--- src/rtl/imem_boot_loader.sv ---
// Boot loader that streams a framed byte image into the MIPS core's instruction
// memory and keeps the core in reset until a load completes with a good checksum.
module imem_boot_loader #(
   parameter int NMEM = 20,
   parameter int AW   = 32
) (
   input  logic          clk,
   input  logic          rst,
   input  logic [7:0]    in_data,
   input  logic          in_valid,
   output logic          in_ready,
   input  logic          start,
   output logic [AW-1:0] im_add,
   output logic [31:0]   im_data,
   output logic          im_en,
   output logic          im_rd_wr,
   output logic          cpu_hold,
   output logic          done,
   output logic          err
);

   localparam logic [2:0] S_HDR_HI = 3'd0;
   localparam logic [2:0] S_HDR_LO = 3'd1;
   localparam logic [2:0] S_DATA   = 3'd2;
   localparam logic [2:0] S_CSUM   = 3'd3;
   localparam logic [2:0] S_DONE   = 3'd4;
   localparam logic [2:0] S_ERROR  = 3'd5;

   logic [2:0]    state_q, state_d;
   logic [15:0]   count_q, count_d;
   logic [1:0]    bidx_q, bidx_d;
   logic [15:0]   widx_q, widx_d;
   logic [31:0]   asm_q, asm_d;
   logic [7:0]    csum_q, csum_d;
   logic          en_q, en_d;
   logic [AW-1:0] add_q, add_d;
   logic [31:0]   wdata_q, wdata_d;
   logic          ready_q, ready_d;
   logic          hold_q, hold_d;
   logic          done_q, done_d;
   logic          err_q, err_d;

   logic          xfer;
   logic [15:0]   hdrCount;
   logic [31:0]   word;

   assign xfer     = in_valid & ready_q;
   assign hdrCount = {count_q[15:8], in_data};
   assign word     = {asm_q[23:0], in_data};

   // Next-state logic: at most one byte is consumed per edge, and the write
   // strobe is registered so it lands in the cycle after the word's last byte.
   always_comb begin
      state_d = state_q;
      count_d = count_q;
      bidx_d  = bidx_q;
      widx_d  = widx_q;
      asm_d   = asm_q;
      csum_d  = csum_q;
      en_d    = 1'b0;
      add_d   = add_q;
      wdata_d = wdata_q;

      case (state_q)
         S_HDR_HI: begin
            if (xfer) begin
               count_d = {in_data, 8'h00};
               csum_d  = csum_q ^ in_data;
               state_d = S_HDR_LO;
            end
         end
         S_HDR_LO: begin
            if (xfer) begin
               count_d = hdrCount;
               csum_d  = csum_q ^ in_data;
               if (hdrCount > 16'(NMEM)) begin
                  state_d = S_ERROR;
               end else if (hdrCount == 16'd0) begin
                  state_d = S_CSUM;
               end else begin
                  state_d = S_DATA;
               end
            end
         end
         S_DATA: begin
            if (xfer) begin
               csum_d = csum_q ^ in_data;
               asm_d  = word;
               bidx_d = bidx_q + 2'd1;
               if (bidx_q == 2'd3) begin
                  en_d    = 1'b1;
                  add_d   = AW'({widx_q, 2'b00});
                  wdata_d = word;
                  widx_d  = widx_q + 16'd1;
                  if ((widx_q + 16'd1) == count_q) begin
                     state_d = S_CSUM;
                  end
               end
            end
         end
         S_CSUM: begin
            if (xfer) begin
               state_d = (in_data == csum_q) ? S_DONE : S_ERROR;
            end
         end
         S_DONE, S_ERROR: begin
            if (start) begin
               state_d = S_HDR_HI;
               count_d = 16'd0;
               bidx_d  = 2'd0;
               widx_d  = 16'd0;
               asm_d   = 32'd0;
               csum_d  = 8'd0;
            end
         end
         default: begin
            state_d = S_HDR_HI;
         end
      endcase
   end

   // Status outputs are decoded from the next state so they flip on the same
   // edge as the state itself, i.e. one cycle after the deciding transfer.
   always_comb begin
      ready_d = (state_d == S_HDR_HI) || (state_d == S_HDR_LO) ||
                (state_d == S_DATA)   || (state_d == S_CSUM);
      hold_d  = (state_d != S_DONE);
      done_d  = (state_d == S_DONE);
      err_d   = (state_d == S_ERROR);
   end

   always_ff @(posedge clk or negedge rst) begin
      if (!rst) begin
         state_q <= S_HDR_HI;
         count_q <= 16'd0;
         bidx_q  <= 2'd0;
         widx_q  <= 16'd0;
         asm_q   <= 32'd0;
         csum_q  <= 8'd0;
         en_q    <= 1'b0;
         add_q   <= '0;
         wdata_q <= 32'd0;
         ready_q <= 1'b1;
         hold_q  <= 1'b1;
         done_q  <= 1'b0;
         err_q   <= 1'b0;
      end else begin
         state_q <= state_d;
         count_q <= count_d;
         bidx_q  <= bidx_d;
         widx_q  <= widx_d;
         asm_q   <= asm_d;
         csum_q  <= csum_d;
         en_q    <= en_d;
         add_q   <= add_d;
         wdata_q <= wdata_d;
         ready_q <= ready_d;
         hold_q  <= hold_d;
         done_q  <= done_d;
         err_q   <= err_d;
      end
   end

   assign in_ready = ready_q;
   assign im_add   = add_q;
   assign im_data  = wdata_q;
   assign im_en    = en_q;
   assign im_rd_wr = en_q;
   assign cpu_hold = hold_q;
   assign done     = done_q;
   assign err      = err_q;

endmodule
--- config.mk ---
export PLATFORM = ihp-sg13g2
export DESIGN_NAME = imem_boot_loader
export DESIGN_NICKNAME = d
export VERILOG_FILES = /design/src/rtl/imem_boot_loader.sv
export SDC_FILE = /design/constraint.sdc
export NUM_CORES = 1
export LEC_CHECK = 0
export BUFFER_PORTS_ARGS = -buffer_cell sg13g2_buf_1
export CAP_MARGIN = 10
export CORE_MARGIN = 20
export CORE_UTILIZATION = 60
export DETAILED_ROUTE_END_ITERATION = 6
export GPL_TIMING_DRIVEN = 0
export MAX_ROUTING_LAYER = Metal4
export PLACE_DENSITY_LB_ADDON = 0.08
export SYNTH_ARGS = -nofsm -noshare
export SYNTH_HDL_FRONTEND = slang
export SYNTH_SLANG_ARGS = --single-unit
export TNS_END_PERCENT = 5
--- constraint.sdc ---
create_clock -name clk -period 2.86 [get_ports clk]
set_clock_uncertainty 0.1 [all_clocks]
set_input_delay 0.143 -clock clk [delete_from_list [all_inputs] [get_ports clk]]
set_output_delay 0.143 -clock clk [all_outputs]
set_load 0.05 [all_outputs]
==> run metrics, run 1 <==
complex-gate fraction of the synthesized area=9.453%; DR pass1 iterations=4; hold crit path type=input pin to flip-flop; initial antenna violation count=0; critical path type=flip-flop to flip-flop; I/O pin count=82; synth cell count leaders=dfrbpq_1 (122), o21ai_1 (87), nand3_1 (57); final hold viol count=0; worst r2r src=widx_q[1]; clock tree buffer depth=3; Metal3 Usage GRT=15.21%; Final WS setup=955.3 ps; H-Tree Depth=5; Worst Setup Start Kind=flip-flop; Max Slew Vio Count=0; mux cell area share after synthesis=8.472%; number of global-route vias before repair=5005; vias per cell=6.106; TNS Setup=0 ps; library cells used by synthesis=30; largest net degree at the start of global routing=17; gpl congestion=0.6771; final total power=0.004718 W; Least-Margin Pin Slew=302.4 ps; Clock Pin Slew Worst Setup and Hold Paths=40 ps; Rel. slew slack=87.94%; failing checks=max-fanout violations; layer with the highest usage=Metal2; Core ar.=17090 um2; Fmax=525.0 MHz; full die area=30140 um2; Rows=34; most frequent cell after synthesis=dfrbpq_1; hold wc startpoint=in_valid; Pleak=357.4 nW; CP Data Required Time=3050 ps; Die Ht=173.6 um; area grow syn2layout=17.94%; RSZ-0062 raised after global routing=false; net switching share of the total power=22.11%; Tcrit/Tclk final=66.60%; # diodes=0; Cells after Synth=599; VDD IR max=6.349 mV; endpoints failing setup=0; Yosys reg bits=122; pre-CTS setup slack=990.3 ps; CTS resizes=0; 1st-iter DRT viols=309; Vias=4793; Tot GR Track Use=13.30%; min Tclk post-route=1905 ps; CP peak stage delay=300 ps; tap cells=0; Worst-Skew Late Latency=420 ps; DRC violation count after routing=0; largest family of logic cells by synthesized area=simple AND/OR/NAND/NOR gates; placed cell areas=11590 um2; top cell type's share of synthesized area=55.81%; Critical Path End Type=flip-flop; CP max-delay cell=nor4_2; WL final=21080 um; Flop pwr share=56.2%; Metal4 wire length=838 um; Max Cap Viol=0; CTS Root Cell=buf_4; antenna-violating nets left=0; IO buf count=57; Clk pwr share=28.5%; worst-path cell chain=buf_8, buf_1, nand4_1, buf_2, nor4_2, and2_1, a221oi_1, or4_1, o21ai_1; Hold-fix buffers, CTS=9; Net Switching=0.001043 W; Simple-Gate Fraction of Synth Area=14.88%; run status=finished with violations; dpl hpwl=15870 um; clock buffer count from CTS=49; Synth Flop Type=dfrbpq_1; DR WL Metal3=9623 um; FILL cells=760; Cell Pwr Density=373.5 nW/um2; Max FO, Critical Path=8; max-fanout violation count=1; power share of the combinational group=15.3%; Worst Path Arrival=2100 ps; Post-Synthesis Cell Area=10710 um2; Metal4 usage=0.1194%; Worst Setup SP=widx_q[1]; Starting Density=62.67%; Seq/Total Area, Yosys=55.81%; Mapped Avg Cell Area=17.88 um2; WL per Instance=26.85 um; postcts setup bufs=0; Clock Sinks=122; Synth area leader=dfrbpq_1; global route overflow=0; WL Metal2=10620 um; Die X-Extent=173.6 um; Cell Int Power=0.003674 W; xor/xnor share of the synthesized area=2.982%; Synth Warn #=1; first-pass GRT wire length=33780 um; fraction of final layout cells with drive strength greater than 1=9.172%; Metal2 usage=23.98%; top area cells in the synthesized netlist=dfrbpq_1 (56%), mux2_1 (8.5%), o21ai_1 (7.4%); CTS tree=done; fin area=12630 um2; Final nets=793
## worst max-delay path, delay by kind of cell, from the launching register on
family                 cells  cell delay [ps]
DFF                        1              190
AOI/OAI and AO/OA          2              190
and+or+nand+nor            4              900
buffers and inverters      3              400
## logic make-up after synthesis
| logic type | count (synthesis) |
|---|---|
| mux | 50 |
| flops | 122 |
| buf+inv | 120 |
| compound gates | 108 |
| other cells | 1 |
| xor+xnor | 22 |
| simple gates | 176 |
## path summary, 6_finish.rpt
check                      slack, ps          end  depth (start not counted)
setup / recovery                 960   state_q[0]                          9
hold / removal                    40    csum_q[0]                          5
setup reg to reg                 960   state_q[0]                          9
hold reg to reg                  190    asm_q[21]                          2
max in group asynchronous       1970  im_data[10]                          5
min in group asynchronous        120   im_data[7]                          3
## layer usage
layer / up-vias / part of all wire (%)
Metal5: - / 0
Metal4: 0 / 4.0
Metal3: 129 / 46
Metal2: 2208 / 50
Metal1: 2456 / -
## power groups by stage
stage / Combinational [W] / Sequential, W / Clock (W)
finish: 0.000721 / 0.00265 / 0.00135
global placement: 0.000648 / 0.00269 / 0
detailed placement: 0.000704 / 0.00268 / 0
CTS: 0.000715 / 0.00265 / 0.00135
floorplan: 0.000507 / 0.00267 / 0
global route: 0.000799 / 0.00266 / 0.00144
## stage by stage
step / hold slack, ps / cells / utilization [%]
5_1_grt: 55.91 / 785 / 73.91
3_5_place_dp: 182.8 / 721 / 67.85
2_1_floorplan: 140.0 / 614 / -
3_3_place_gp: 179.2 / 671 / 65.73
4_1_cts: 28.59 / 785 / 73.91
6_report: 42.25 / 785 / 73.91
## state kept, by name, indices dropped and copies added, names as in the netlist
| name | cells |
|---|---|
| state_q | 3 |
| cpu_hold | 1 |
| err | 1 |
| bidx_q | 2 |
| in_ready | 1 |
| im_add | 16 |
| asm_q | 24 |
| im_en | 1 |
| done | 1 |
| csum_q | 8 |
| im_data | 32 |
| count_q | 16 |
| widx_q | 16 |
## layout make-up
cell class / count / area [um2] / area share, %
tie: 16 / 116.1 / 0.9194
sequential: 122 / 5977 / 47.32
timing repair buffer: 116 / 923.5 / 7.312
clock inverter: 6 / 32.66 / 0.2586
clock buffer: 49 / 856.4 / 6.781
buffer: 69 / 615.1 / 4.870
inverter: 51 / 277.6 / 2.198
multi-input combinational: 356 / 3832 / 30.34
## cell usage in the layout (no fill, tap or decap), types with 13 or more instances in the layout
cell type    n
nand2b_1    13
buf_4       34
tielo       16
nand3_1     57
mux2_1      50
buf_1      156
nor2_1      30
o21ai_1     87
nand2_1     24
buf_8       21
inv_1       57
buf_2       14
dfrbpq_1   122
Power figures use the tool's default switching activity.
==> run 2, diff against run 1 <==
- ABC_AREA: default -> 1
- CORE_UTILIZATION: 60 -> 57
- clock period: 2.86 -> 1.8 ns (I/O delays scaled with it)
==> run metrics, run 2 <==
WL Metal2=10450 um; Rows=34; Rel. slew slack=89.32%; family with the most delay on the worst path=simple AND/OR/NAND/NOR gates; max-fanout violation count=1; Mapped Avg Cell Area=16.93 um2; max reg flops=32; clock buffer count from CTS=49; Starting Density=58.68%; # diodes=0; Die X-Extent=171.9 um; initial antenna violation count=0; most frequent cells in the layout=buf_1 (147), dfrbpq_1 (118), inv_1 (75), o21ai_1 (66), nand2_1 (65); placed cell areas=10810 um2; worst r2r src=widx_q[1]; Core ar.=16900 um2; final total power=0.007363 W; Cells after Synth=586; Worst Setup Start Kind=flip-flop; most frequent cell after synthesis=dfrbpq_1; most used cell along the critical path=nand3_1; endpoints failing setup=4; Max Cap Viol=0; Cell Pwr Density=608.7 nW/um2; first-pass GRT wire length=30970 um; top cell type's share of synthesized area=60.25%; fraction of final layout cells with drive strength greater than 1=11.20%; run status=finished with violations; 1st-iter DRT viols=261; VDD IR max=6.299 mV; Die Ht=171.9 um; Final Non-Filler Cells=786; tap cells=0; CTS tree=done; dpl hpwl=14510 um; critical path type=flip-flop to flip-flop; critical path buffer and inverter count=2; Synth area leader=dfrbpq_1; largest net degree at the start of global routing=17; Critical Path End Type=flip-flop; Synth Warn #=1; final core utilization=71.57%; Post-Synthesis Cell Area=9919 um2; Least-Margin Pin Slew=267.7 ps; clock tree buffer depth=3; H-Tree Depth=5; Max Slew Vio Count=0; min Tclk post-route=1970 ps; Fmax=507.5 MHz; Tcrit/Tclk final=109.5%; RSZ-0062 raised after global routing=true; global route overflow=0; hold crit path type=input pin to asynchronous set/reset pin; I/O pin count=82; Final nets=794; Worst Path Arrival=2160 ps; Max FO, Critical Path=5; DR pass1 iterations=4; library cells used by synthesis=27; Clock Pin Slew Worst Setup and Hold Paths=40 ps; Seq/Total Area, Yosys=60.25%; Final WS setup=-170.4 ps; WL per Instance=25.34 um; gpl congestion=0.6737; IO buf count=65; full die area=29550 um2; final hold viol count=0; CTS Root Cell=buf_4; synth cell count leaders=dfrbpq_1 (122), inv_1 (72), nand2_1 (69); Tot GR Track Use=12.87%; top area cells in the synthesized netlist=dfrbpq_1 (60%), o21ai_1 (6.0%), nand2_1 (5.0%); Worst-Skew Late Latency=420 ps; WL final=19920 um; Clock Sinks=122; number of global-route vias before repair=4796; CP max-delay cell=dfrbpq_2; Worst Setup SP=widx_q[1]; DRC violation count after routing=0; worst-path cell chain=nand2_2, nor3_2, nand4_1, buf_4, nor3_2, nand4_1, buf_4, nor2_2, nand3_1, nand3_1, nand2_1, nor2_2, nand3_1, a21oi_1; CP Data Required Time=1990 ps; vias per cell=5.860; Yosys reg bits=122; Vias=4606; failing checks=max-fanout violations, negative setup slack; fin area=12100 um2; commonest non-fill, non-tap cell in the layout=buf_1; CP peak stage delay=200 ps; Pleak=369.2 nW; area grow syn2layout=21.95%; Synth Flop Type=dfrbpq_1; DR WL Metal3=8871 um; placed cells=709; antenna-violating nets left=0; Metal4 wire length=593 um
[run 2: worst paths after layout]
path	to	slack (ps)	cells after the start
max	err	-170	14
max in group asynchronous	im_data[14]	970	5
max reg2reg	err	-170	14
min in group clk	count_q[7]	170	4
min reg2reg	asm_q[21]	190	2
min	im_data[18]	60	3
[run 2: timing repair]
item                                   4_1_cts  5_1_grt
setup buffers                               11        2
endpoints found under the hold margin       48        0
hold buffers                                10        0
pin swaps                                    8        8
resized for setup                           20       19
setup endpoints to repair                   65       47
[run 2: cell type report]
type                            count  area (um2)
Buffer                             44       335.7
Multi-Input combinational cell    345        3224
Fill cell                         796        4806
Clock inverter                      6       32.66
Tie cell                           16       116.1
Timing Repair Buffer              131        1139
Inverter                           73       408.2
Clock buffer                       49       856.4
Sequential cell                   122        5984
[run 2: metal layers]
| metal | up-vias | share of wire, % | GRT usage, % |
|---|---|---|---|
| Metal5 | - | 0 | - |
| Metal4 | 0 | 3.0 | 0.1407 |
| Metal3 | 110 | 45 | 14.86 |
| Metal2 | 2138 | 52 | 22.99 |
| Metal1 | 2358 | - | - |
[run 2: cell families (layout without fill, tap and decap cells)]
logic type                Yosys count  in the layout  share of synthesized area [%]
muxes                              12             12                          2.195
AOI/OAI and AO/OA                 115            115                          10.61
buffers and inverters             118            303                          7.390
and+or+nand+nor                   194            194                          15.97
xor gates and xnor gates           24             24                          3.512
other                               1             16                        0.07317
DFF                               122            122                          60.25
[run 2: through the flow]
| stage | hold slack [ps] | setup TNS [ps] | setup WS, ps |
|---|---|---|---|
| finish | 59.59 | -623.2 | -170.4 |
| global route | 54.63 | -1248 | -290.5 |
| CTS | 60.21 | -497.5 | -139.3 |
| detailed placement | 181.8 | -17440 | -472.4 |
| global placement | 178.0 | -176450 | -1443 |
| floorplan | 87.01 | -132.2 | -41.69 |
[run 2: power breakdown]
part	total, W	switching, W	internal (W)
clock network	0.00213	0.000807	0.00133
registers	0.00417	0.0000856	0.00409
logic	0.00106	0.000708	0.000349
[run 2: tightest hold or removal path, cell delays in order]
cell and delay, ps:
buf_1 50, buf_1 140, buf_1 170
